**src/rtl/demux_deser8_pkg.sv**
```systemverilog
// Shared definitions for the 8:1 serializer / 1:8 deserializer pair of the calculator datapath.
// Word width, select width, word type and the collector state encoding live here.
package demux_deser8_pkg;

    localparam int WORD_W = 8;
    localparam int SEL_W  = 3;

    typedef logic [WORD_W-1:0] word_t;

    typedef enum logic {
        IDLE    = 1'b0,
        COLLECT = 1'b1
    } state_t;

endpackage

```
**src/rtl/demux1to8.sv**
```systemverilog
// 1-to-W demux: one-hot write mask for slot sel, plus d steered into that slot.
// Both outputs are zero when en is low.
module demux1to8
    import demux_deser8_pkg::*;
#(
    parameter int W  = WORD_W,
    parameter int SW = SEL_W
) (
    input  logic          d,
    input  logic [SW-1:0] sel,
    input  logic          en,
    output logic [W-1:0]  mask,
    output logic [W-1:0]  data
);

    always_comb begin
        mask = '0;
        data = '0;
        if (en) begin
            mask[sel] = 1'b1;
            data[sel] = d;
        end
    end

endmodule

```
**src/rtl/demux_deser8.sv**
```systemverilog
// Serial-to-parallel receiver: bits are steered into a shadow word by a position counter,
// and each completed word is handed to a valid/ready holding register.
module demux_deser8
    import demux_deser8_pkg::*;
#(
    parameter int WIDTH     = WORD_W,
    parameter bit MSB_FIRST = 1'b0
) (
    input  logic                       clk,
    input  logic                       rst,
    input  logic                       din,
    input  logic                       din_valid,
    input  logic                       sof,
    input  logic                       ovr_clr,
    output logic [WIDTH-1:0]           dout,
    output logic                       dout_valid,
    input  logic                       dout_ready,
    output logic [$clog2(WIDTH)-1:0]   sel_idx,
    output logic                       overrun
);

    localparam int            CW   = $clog2(WIDTH);
    localparam logic [CW-1:0] LAST = CW'(WIDTH - 1);

    function automatic logic [CW-1:0] slot_of(input logic [CW-1:0] c);
        return MSB_FIRST ? (LAST - c) : c;
    endfunction

    state_t           state, state_n;
    logic [CW-1:0]    cnt, cnt_n, eff_cnt;
    logic [WIDTH-1:0] shadow, shadow_n, base;
    logic [WIDTH-1:0] wmask, wdata;
    logic [WIDTH-1:0] dout_r;
    logic             dv, ovr;
    logic             complete, load, drop;

    // sof realigns before the write, so a bit arriving with sof lands in the first slot
    assign eff_cnt = sof ? '0 : cnt;
    assign base    = (eff_cnt == '0) ? '0 : shadow;

    demux1to8 #(.W(WIDTH), .SW(CW)) u_demux (
        .d    (din),
        .sel  (slot_of(eff_cnt)),
        .en   (din_valid),
        .mask (wmask),
        .data (wdata)
    );

    always_comb begin
        state_n  = state;
        cnt_n    = cnt;
        shadow_n = shadow;
        complete = 1'b0;
        if (din_valid) begin
            cnt_n    = (eff_cnt == LAST) ? '0 : eff_cnt + 1'b1;
            shadow_n = (base & ~wmask) | wdata;
            complete = (eff_cnt == LAST);
        end else if (sof) begin
            cnt_n    = '0;
            shadow_n = '0;
        end
        case (state)
            IDLE:    if (din_valid && !complete) state_n = COLLECT;
            COLLECT: if (complete || (sof && !din_valid)) state_n = IDLE;
            default: state_n = IDLE;
        endcase
    end

    assign load = complete && (!dv || dout_ready);
    assign drop = complete && dv && !dout_ready;

    always_ff @(posedge clk) begin
        if (rst) begin
            state  <= IDLE;
            cnt    <= '0;
            shadow <= '0;
            dout_r <= '0;
            dv     <= 1'b0;
            ovr    <= 1'b0;
        end else begin
            state  <= state_n;
            cnt    <= cnt_n;
            shadow <= shadow_n;
            if (load) begin
                dout_r <= shadow_n;
                dv     <= 1'b1;
            end else if (dv && dout_ready) begin
                dv <= 1'b0;
            end
            // a drop in the same cycle as ovr_clr keeps the flag set
            if (drop)         ovr <= 1'b1;
            else if (ovr_clr) ovr <= 1'b0;
        end
    end

    assign dout       = dout_r;
    assign dout_valid = dv;
    assign overrun    = ovr;
    assign sel_idx    = slot_of(cnt);

endmodule

```
**config.mk**
```make
export PLATFORM = asap7
export DESIGN_NAME = demux_deser8
export DESIGN_NICKNAME = d
export VERILOG_FILES = /design/src/rtl/demux_deser8_pkg.sv /design/src/rtl/demux1to8.sv /design/src/rtl/demux_deser8.sv
export SDC_FILE = /design/constraint.sdc
export NUM_CORES = 1
export LEC_CHECK = 0
export CAP_MARGIN = 20
export CORE_ASPECT_RATIO = 1.5
export CORE_MARGIN = 1
export CORE_UTILIZATION = 45
export CORNER = BC
export CTS_CLUSTER_SIZE = 10
export DETAILED_ROUTE_END_ITERATION = 10
export DONT_BUFFER_PORTS = 1
export PLACE_DENSITY_LB_ADDON = 0.1
export SLEW_MARGIN = 0
export SYNTH_ARGS = -nofsm -noshare
export SYNTH_HDL_FRONTEND = slang
export SYNTH_SLANG_ARGS = --single-unit
```
**constraint.sdc**
```tcl
# times in ps, capacitances in fF
create_clock -name clk -period 140 [get_ports clk]
set_input_delay 21 -clock clk [delete_from_list [all_inputs] [get_ports clk]]
set_output_delay 21 -clock clk [all_outputs]
set_load 5 [all_outputs]
```
[After elaboration in Yosys (flattened, before gate mapping)]
Cells that the tools add are included.
Operators by class
  add/sub/neg operators: 1
  magnitude comparators: 2
  eq/ne operators: 1
  muxes and demuxes: 15
  bitwise operators: 4
  reduce and logical (&&, ||, !) cells: 11
Operators with widths (count)
  $mux W8: 5
  $and A8 B8 Y8: 2
  $mux W3: 3
  $not A8 Y8: 1
  $or A8 B8 Y8: 1
  $mux W1: 6
  $logic_and A1 B1 Y1: 5
  $lt A3 B4 Y1 const B: 1
  $reduce_bool A2 Y1: 2
  $add A3 B1 Y3 const B: 1
  $demux W1 S3: 1
  $eq A3 B3 Y1 const B: 1
  $ge A3 B1 Y1 const B: 1
  $logic_not A3 Y1: 1
  $logic_not A1 Y1: 2
  $logic_or A1 B1 Y1: 1
Storage, ports and cells
  register bits: 21
  input port bits: 7
  output and inout port bits: 13
  logic and storage cells: 39

[Depth between registers and ports, before layout]
Gate-level depths: netlist of run 1.
  depth in word-level cells: 10
  depth in mapped cells: 6
  gate-level depth less buffers: 4

[Cells and area by module]
From an unflattened synthesis of run 1, not the netlist that was laid out.
Unflattened totals
  cell total of the unflattened synthesis: 140
  area total of the unflattened synthesis: 17.671 um^2
Modules (own cells, without submodules)
  demux_deser8: times used 1, cells an instance 116, area each 14.915 um^2, sequential area each 6.124 um^2
  demux1to8: times used 1, cells an instance 24, area each 2.756 um^2, sequential area each 0.000 um^2

[Least setup slack after synthesis of run 1]
Ideal clock, no wire load.
  kind: register to register
  start point: register cnt[2], in the netlist sel_idx[2]
  end point: register dout_r[2], in the netlist dout[2]
  library setup time: 15.3 ps
  arrival: 139.8 ps
  required time: 124.7 ps
  path slack: -15.1 ps
  stages on the path, launching flop included: 6
  path buffers: 1
  clock period less this slack: 155.1 ps
  cells stage by stage: DFFHQNx1 BUFx6f OR2x2 OR4x1 AO21x1 AOI21x1
Between the ends
  word-level cells in the longest chain between the ends: 10
  elaborated cells on any way between the ends: 18
  classes of those cells: order compare (2); eq/ne (1); mux (8); bitwise (4); reduce/logical (3)
RTL lines
  from (decl): line demux_deser8.sv:30  | logic [CW-1:0] cnt, cnt_n, eff_cnt;
  from (signal assigned): line demux_deser8.sv:82  | cnt <= cnt_n;
  $mux W3 (*)
  $lt A3 B4 Y1 (not written as such) / $ge A3 B1 Y1 (equally long branches): line demux1to8.sv:20, demux1to8.sv:21
  $logic_and A1 B1 Y1 (not written as such): line demux1to8.sv:20, demux1to8.sv:21
  $mux W1 (not written as such): line demux1to8.sv:20, demux1to8.sv:21
  $demux W1 S3: line demux1to8.sv:20, demux1to8.sv:21
  $mux W8: line demux1to8.sv:19  | if (en) begin
  $not A8 Y8: line demux_deser8.sv:56  | shadow_n = (base & ~wmask) | wdata;
  $and A8 B8 Y8: line demux_deser8.sv:56
  $or A8 B8 Y8: line demux_deser8.sv:56
  $mux W8: line demux_deser8.sv:54  | if (din_valid) begin
  to (signal assigned): line demux_deser8.sv:85  | dout_r <= shadow_n;
  to (decl): line demux_deser8.sv:33  | logic [WIDTH-1:0] dout_r;
Mark *: on every way between the ends. The rest lies on a longest branch, timed or not.
A chain may end at the register's enable or synchronous reset.

[Worst setup path in the final report of run 1]
  start point: register cnt[0], in the netlist sel_idx[0]
  end point: register dout_r[5], in the netlist dout[5]
The elaborated chain is that of the path after synthesis.

==> results of run 1 <==
registers in the layout, indices dropped and copies added, names as in the netlist:
signal      flops
overrun         1
dout_valid      1
dout            8
sel_idx         3
shadow          8
power breakdown:
part	total (mW)	internal, mW	switching, mW	leakage [nW]
Clock	0.110	0.0384	0.0714	0.174
Sequential	0.227	0.226	0.00100	3.46
Combinational	0.0496	0.0264	0.0232	10.7
layer usage:
layer / wire length [um] / global-route usage [%] / up-vias / share of wire [%]
M1: - / - / 476 / -
M2: 107 / 11.9 / 600 / 34
M3: 169 / 13.7 / 50 / 54
M4: 20 / 2.19 / 12 / 6.4
M5: 12 / 2.54 / 0 / 3.9
M6: 0 / 0 / 0 / 0
M7: 0 / 0 / - / 0
through the flow:
step	worst slack, ps	utilization, %	TNS, ps	cells
2_1_floorplan	-13.8	-	-102	128
3_3_place_gp	-12.7	53.2	-122	187
3_5_place_dp	-13.1	53.2	-129	187
4_1_cts	-14.0	58.5	-156	206
5_1_grt	-21.1	60.1	-272	207
6_report	-15.9	60.1	-179	207
repair_timing:
item,4_1_cts,5_1_grt
pin swaps,16,7
endpoints found under the hold margin,15,5
resized for setup,10,11
hold buffers,8,1
setup buffers,7,0
setup endpoints to repair,16,22
path summary, 6_finish.rpt:
check                  start        end  cells after the start
setup / recovery  sel_idx[0]    dout[5]                      6
hold / removal           rst  shadow[7]                      2
setup reg to reg  sel_idx[0]    dout[5]                      6
hold reg to reg    shadow[7]  shadow[7]                      2
cell usage in the layout (no fill, tap or decap), types with 6 or more instances in the layout:
master and instances:
OR3x1 6, INVx1 17, DFFHQNx1 21, BUFx2 13
BUFx6f 7, NOR2x1 10, OA21x2 8, AO21x1 7
AOI21x1 6, NAND2x1 6, BUFx3 14
cell type report:
cell class | instances | area, um^2
Clock buffer | 4 | 0.292
Fill cell | 191 | 13.3
Inverter | 20 | 1.01
Multi-Input combinational cell | 79 | 8.09
Sequential cell | 21 | 6.12
Tap cell | 52 | 1.52
Timing Repair Buffer | 31 | 3.02
worst max-delay path, cell delays in order, from the launching register on:
cell and delay [ps]:
DFFHQNx1 42, BUFx3 19, NOR2x1 14, AND4x1 30, BUFx6f 17, OAI21x1 8
OA211x2 25
kinds of logic (layout without fill, tap and decap cells):
logic type	Yosys count	after routing	share of synthesized area (%)
AO/OA/AOI/OAI	31	31	21.0
AND/OR/NAND/NOR	45	45	26.0
buffers and inverters	28	55	10.6
flip-flops	21	21	39.3
XOR/XNOR	3	3	3.09
==> out/results.ini, run 1 <==
[outcome]
outcome=finished, violations left
violations=negative setup slack

[drt]
drt_pre_antenna_iters=3
wl_per_cell_um=1.50
drc=0
routed_via_density=5.50
ant_nets=0
vias=1138
drtIter0Drc=5
wirelength_um=311

[worst_setup_path]
r2r_setup_slack_ps=-16
critPathKind=register to register
crit_fanout=7
cp-start-kind=register
worstPathRequired_ps=175
critPathCaptureType=register
cp_data_arrival_time_ps=191

[sta]
drv_slew=0
finalSetupViolations=18
worstMarginPinSlew_ps=40.9
fin_hold_ws_ps=2.02
min_period_ps=156
worst_slack_ps=-15.9
max_slew_margin_pct=87.2
rsz0062_at_grt=yes
hold_violations=0
finalCritPeriodShare_pct=111
fmax_mhz=6420
skew_ps=3.18

[clock_network]
clock-root-buffer=BUFx2
htreeDepth=1
clock_path_buffers=2
cts_tree=done
clkTransAtPathRegs_ps=27
clk_latency_ps=35
cts_made_buffers=3
cts_sinks=21

[placement]
gp_congestion=0.501
dp_hpwl_um=219
numPortBuffers=0
placed_cell_area_um2=17.8

[die]
die_area_um2=62.6
die_y_um=9.20
io_pins=20
coreArea_um2=33.4
die_w_um=6.80
rows=26
initial_utilization_pct=46.7

[synthesis]
async_reset_ff_share_pct=0
avgSynthCellArea_um2=0.122
synth_cells=128
yosysSeqAreaShare_pct=39.3
ys_types=23
synth_common_cells=DFFHQNx1, INVx1, NOR2x1, AO21x1, OA21x2
yosysWarnings=1
yosysTopAreaCellShare_pct=39.3
synth_area_leaders=DFFHQNx1, NOR2x1, INVx1
synth_seq_cells=21
yosysTopAreaCell=DFFHQNx1
synth-main-ff-cell=DFFHQNx1
synth_nets=135
yosysMostFrequentCell=DFFHQNx1
syn_area_um2=15.6

[grt]
grt_max_degree=17
grtUsageTotal_pct=6.32
grt_pass1_vias=1132
overflow=0
grt_pass1_wl_um=490

[power]
total_power_uw=387
vdd_drop_max_v=0.00623
power_density_mw_per_mm2=19300
leakage_nw=14.3

[cells_and_area]
antennaDiodeCount=0
syn_to_final_growth_pct=28.7
drive_gt1_share_pct=45.2
finalInstanceArea_um2=20.0
finalNetCount=163

[worst_hold_path]
hold_class=primary input to register

[flow_run]
maxCapViolCount=0

No activity file was read; power rests on OpenSTA's default activity.
==> inputs of run 2 (changes only) <==
--- a/config.mk
+++ b/config.mk
@@ -5,12 +5,12 @@
 export SDC_FILE = /design/constraint.sdc
 export NUM_CORES = 1
 export LEC_CHECK = 0
-export CAP_MARGIN = 20
+export CAP_MARGIN = 15
 export CORE_ASPECT_RATIO = 1.5
 export CORE_MARGIN = 1
-export CORE_UTILIZATION = 45
+export CORE_UTILIZATION = 55
 export CORNER = BC
-export CTS_CLUSTER_SIZE = 10
+export CTS_CLUSTER_SIZE = 25
 export DETAILED_ROUTE_END_ITERATION = 10
 export DONT_BUFFER_PORTS = 1
 export PLACE_DENSITY_LB_ADDON = 0.1
==> out/results.ini, run 2 (synthesis results as in run 1) <==
[outcome]
outcome=finished, violations left
violations=negative hold slack, negative setup slack

[placement]
gp_congestion=0.499  ; -0.38%
dp_hpwl_um=213  ; -2.5%
dpl.cell_count=181  ; -3.2%
pre_cts_ws_ps=-13.7  ; -0.643 ps
numPortBuffers=0  ; unchanged
placed_cell_area_um2=17.6  ; -0.98%

[cells_and_area]
syn_to_final_growth_pct=27.0
final_common_cell=DFFHQNx1
ff_latch_area_um2=6.12  ; unchanged
multiInputGateArea_um2=7.84  ; -3.1%
fill_cells=146  ; -24%
utilization_pct=74.6  ; +15 points
finalNetCount=163  ; unchanged
finalInstanceArea_um2=19.8  ; -1.4%
antennaDiodeCount=0  ; unchanged
layout_common_cells=DFFHQNx1, BUFx3, INVx1
layout.cells.non_filler=201  ; -2.9%
drive_gt1_share_pct=43.2  ; -1.9 points

[clock_network]
cts_made_buffers=3  ; unchanged
cts_sinks=21  ; unchanged
clk_latency_ps=36  ; about the same
htreeDepth=1  ; unchanged
clkTransAtPathRegs_ps=28  ; about the same
clock_path_buffers=2  ; unchanged
clock-root-buffer=BUFx2
hold_buffers=5  ; -3
cts_tree=done

[worst_setup_path]
worst_path_largest_cell_delay_ps=42  ; about the same
critPathKind=register to register
r2r_setup_slack_ps=-15  ; about the same
r2r_cells=5  ; -1
critPathCaptureType=register
r2r_start=sel_idx[0]
rr_endpoint=dout[7]
crit_fanout=5  ; -2
slowest_stage=DFFHQNx1
startpoint=sel_idx[0]
cp_data_arrival_time_ps=182  ; -9 ps
crit_chain=BUFx3 -> OR2x2 -> OR4x1 -> AO21x1 -> AOI21x1
worstPathRequired_ps=167  ; -8 ps
cp-start-kind=register
endpoint=dout[7]

[sta]
min_period_ps=155  ; -0.853 ps
skew_ps=3.29  ; +0.106 ps
worstMarginPinSlew_ps=42.0  ; +1.18 ps
rsz0062_at_grt=yes
drv_slew=0  ; unchanged
max_slew_margin_pct=86.9  ; -0.37 points
fmax_mhz=6450  ; +0.55%
hold_violations=12  ; +12
finalSetupViolations=20  ; +2
finalCritPeriodShare_pct=111  ; -0.61 points
fin_hold_ws_ps=-23.2  ; -25.3 ps
worst_slack_ps=-15.0  ; +0.853 ps

[die]
rows=23  ; -12%
die_y_um=8.52  ; -7.5%
initial_utilization_pct=58.8  ; +12 points
io_pins=20  ; unchanged
die_w_um=6.34  ; -6.7%
die_area_um2=54.0  ; -14%
coreArea_um2=26.5  ; -21%

[power]
leakage_nw=14.4  ; +1.1%
power_density_mw_per_mm2=21300  ; +10%
vdd_drop_max_v=0.0103  ; +65%

[drt]
routed_via_density=5.69  ; +3.4%
wirelength_um=306  ; -1.6%
drt_pre_antenna_iters=4  ; +1
drc=0  ; unchanged
vias=1143  ; +0.44%
ant_nets=0  ; unchanged
drtIter0Drc=1  ; -4
wl_per_cell_um=1.52  ; +1.3%

[worst_hold_path]
hold_class=primary input to register

[grt]
grtUsageTotal_pct=7.38  ; +1.1 points
grt_max_degree=17  ; unchanged
overflow=0  ; unchanged
grt_pass1_wl_um=489  ; -0.20%
grt_pass1_vias=1169  ; +3.3%

[flow_run]
maxCapViolCount=0  ; unchanged

## run 2: how the worst min path moves through the flow
stage | from | to | depth (start not counted)
6_report | rst | shadow[7] | 1
5_1_grt | rst | shadow[7] | 1
4_1_cts | rst | shadow[7] | 1
3_5_place_dp | rst | shadow[7] | 1
3_3_place_gp | rst | shadow[7] | 1
2_1_floorplan | rst | sel_idx[1] | 2
## run 2: layout make-up
type / instances / share of cell area, %
inverters: 20 / 5.16
flip-flops and latches: 21 / 31.0
repair buffers: 31 / 15.1
multi-input cells: 79 / 39.7
well taps: 46 / 6.78
clock buffers: 4 / 2.29
## run 2: report_power, final
part / switching, mW / internal (mW) / leakage, nW
clock network: 0.0730 / 0.0775 / 0.359
registers: 0.00100 / 0.226 / 3.46
logic: 0.0198 / 0.0235 / 10.6
## run 2: stage by stage
stage | power (mW) | setup TNS [ps]
final | 0.421 | -146
after CTS | 0.421 | -139
after global placement | 0.270 | -117
after global routing | 0.431 | -231
after floorplan | 0.272 | -102
after detailed placement | 0.270 | -122
## run 2: repair_timing
item | in CTS | in global routing
setup buffers | 10 | 1
pin swaps | 10 | 9
setup endpoints to repair | 17 | 21
gates resized for setup | 12 | 5
hold endpoints to repair | 15 | 12
## run 2: critical path, delay by kind of cell, from the launching register on
kind                   cells  cell delay [ps]
flip-flops                 1               42
AO/OA/AOI/OAI              2               30
AND/OR/NAND/NOR            2               55
buffers and inverters      1               18
## run 2: layer usage
layer  up-vias  track usage (%)  routed length, um
M7           -                0                  0
M6           0                0                  0
M5           0             3.83                 16
M4          16             1.61                 19
M3          54             17.7                172
M2         597             12.4                 98
M1         476                -                  -
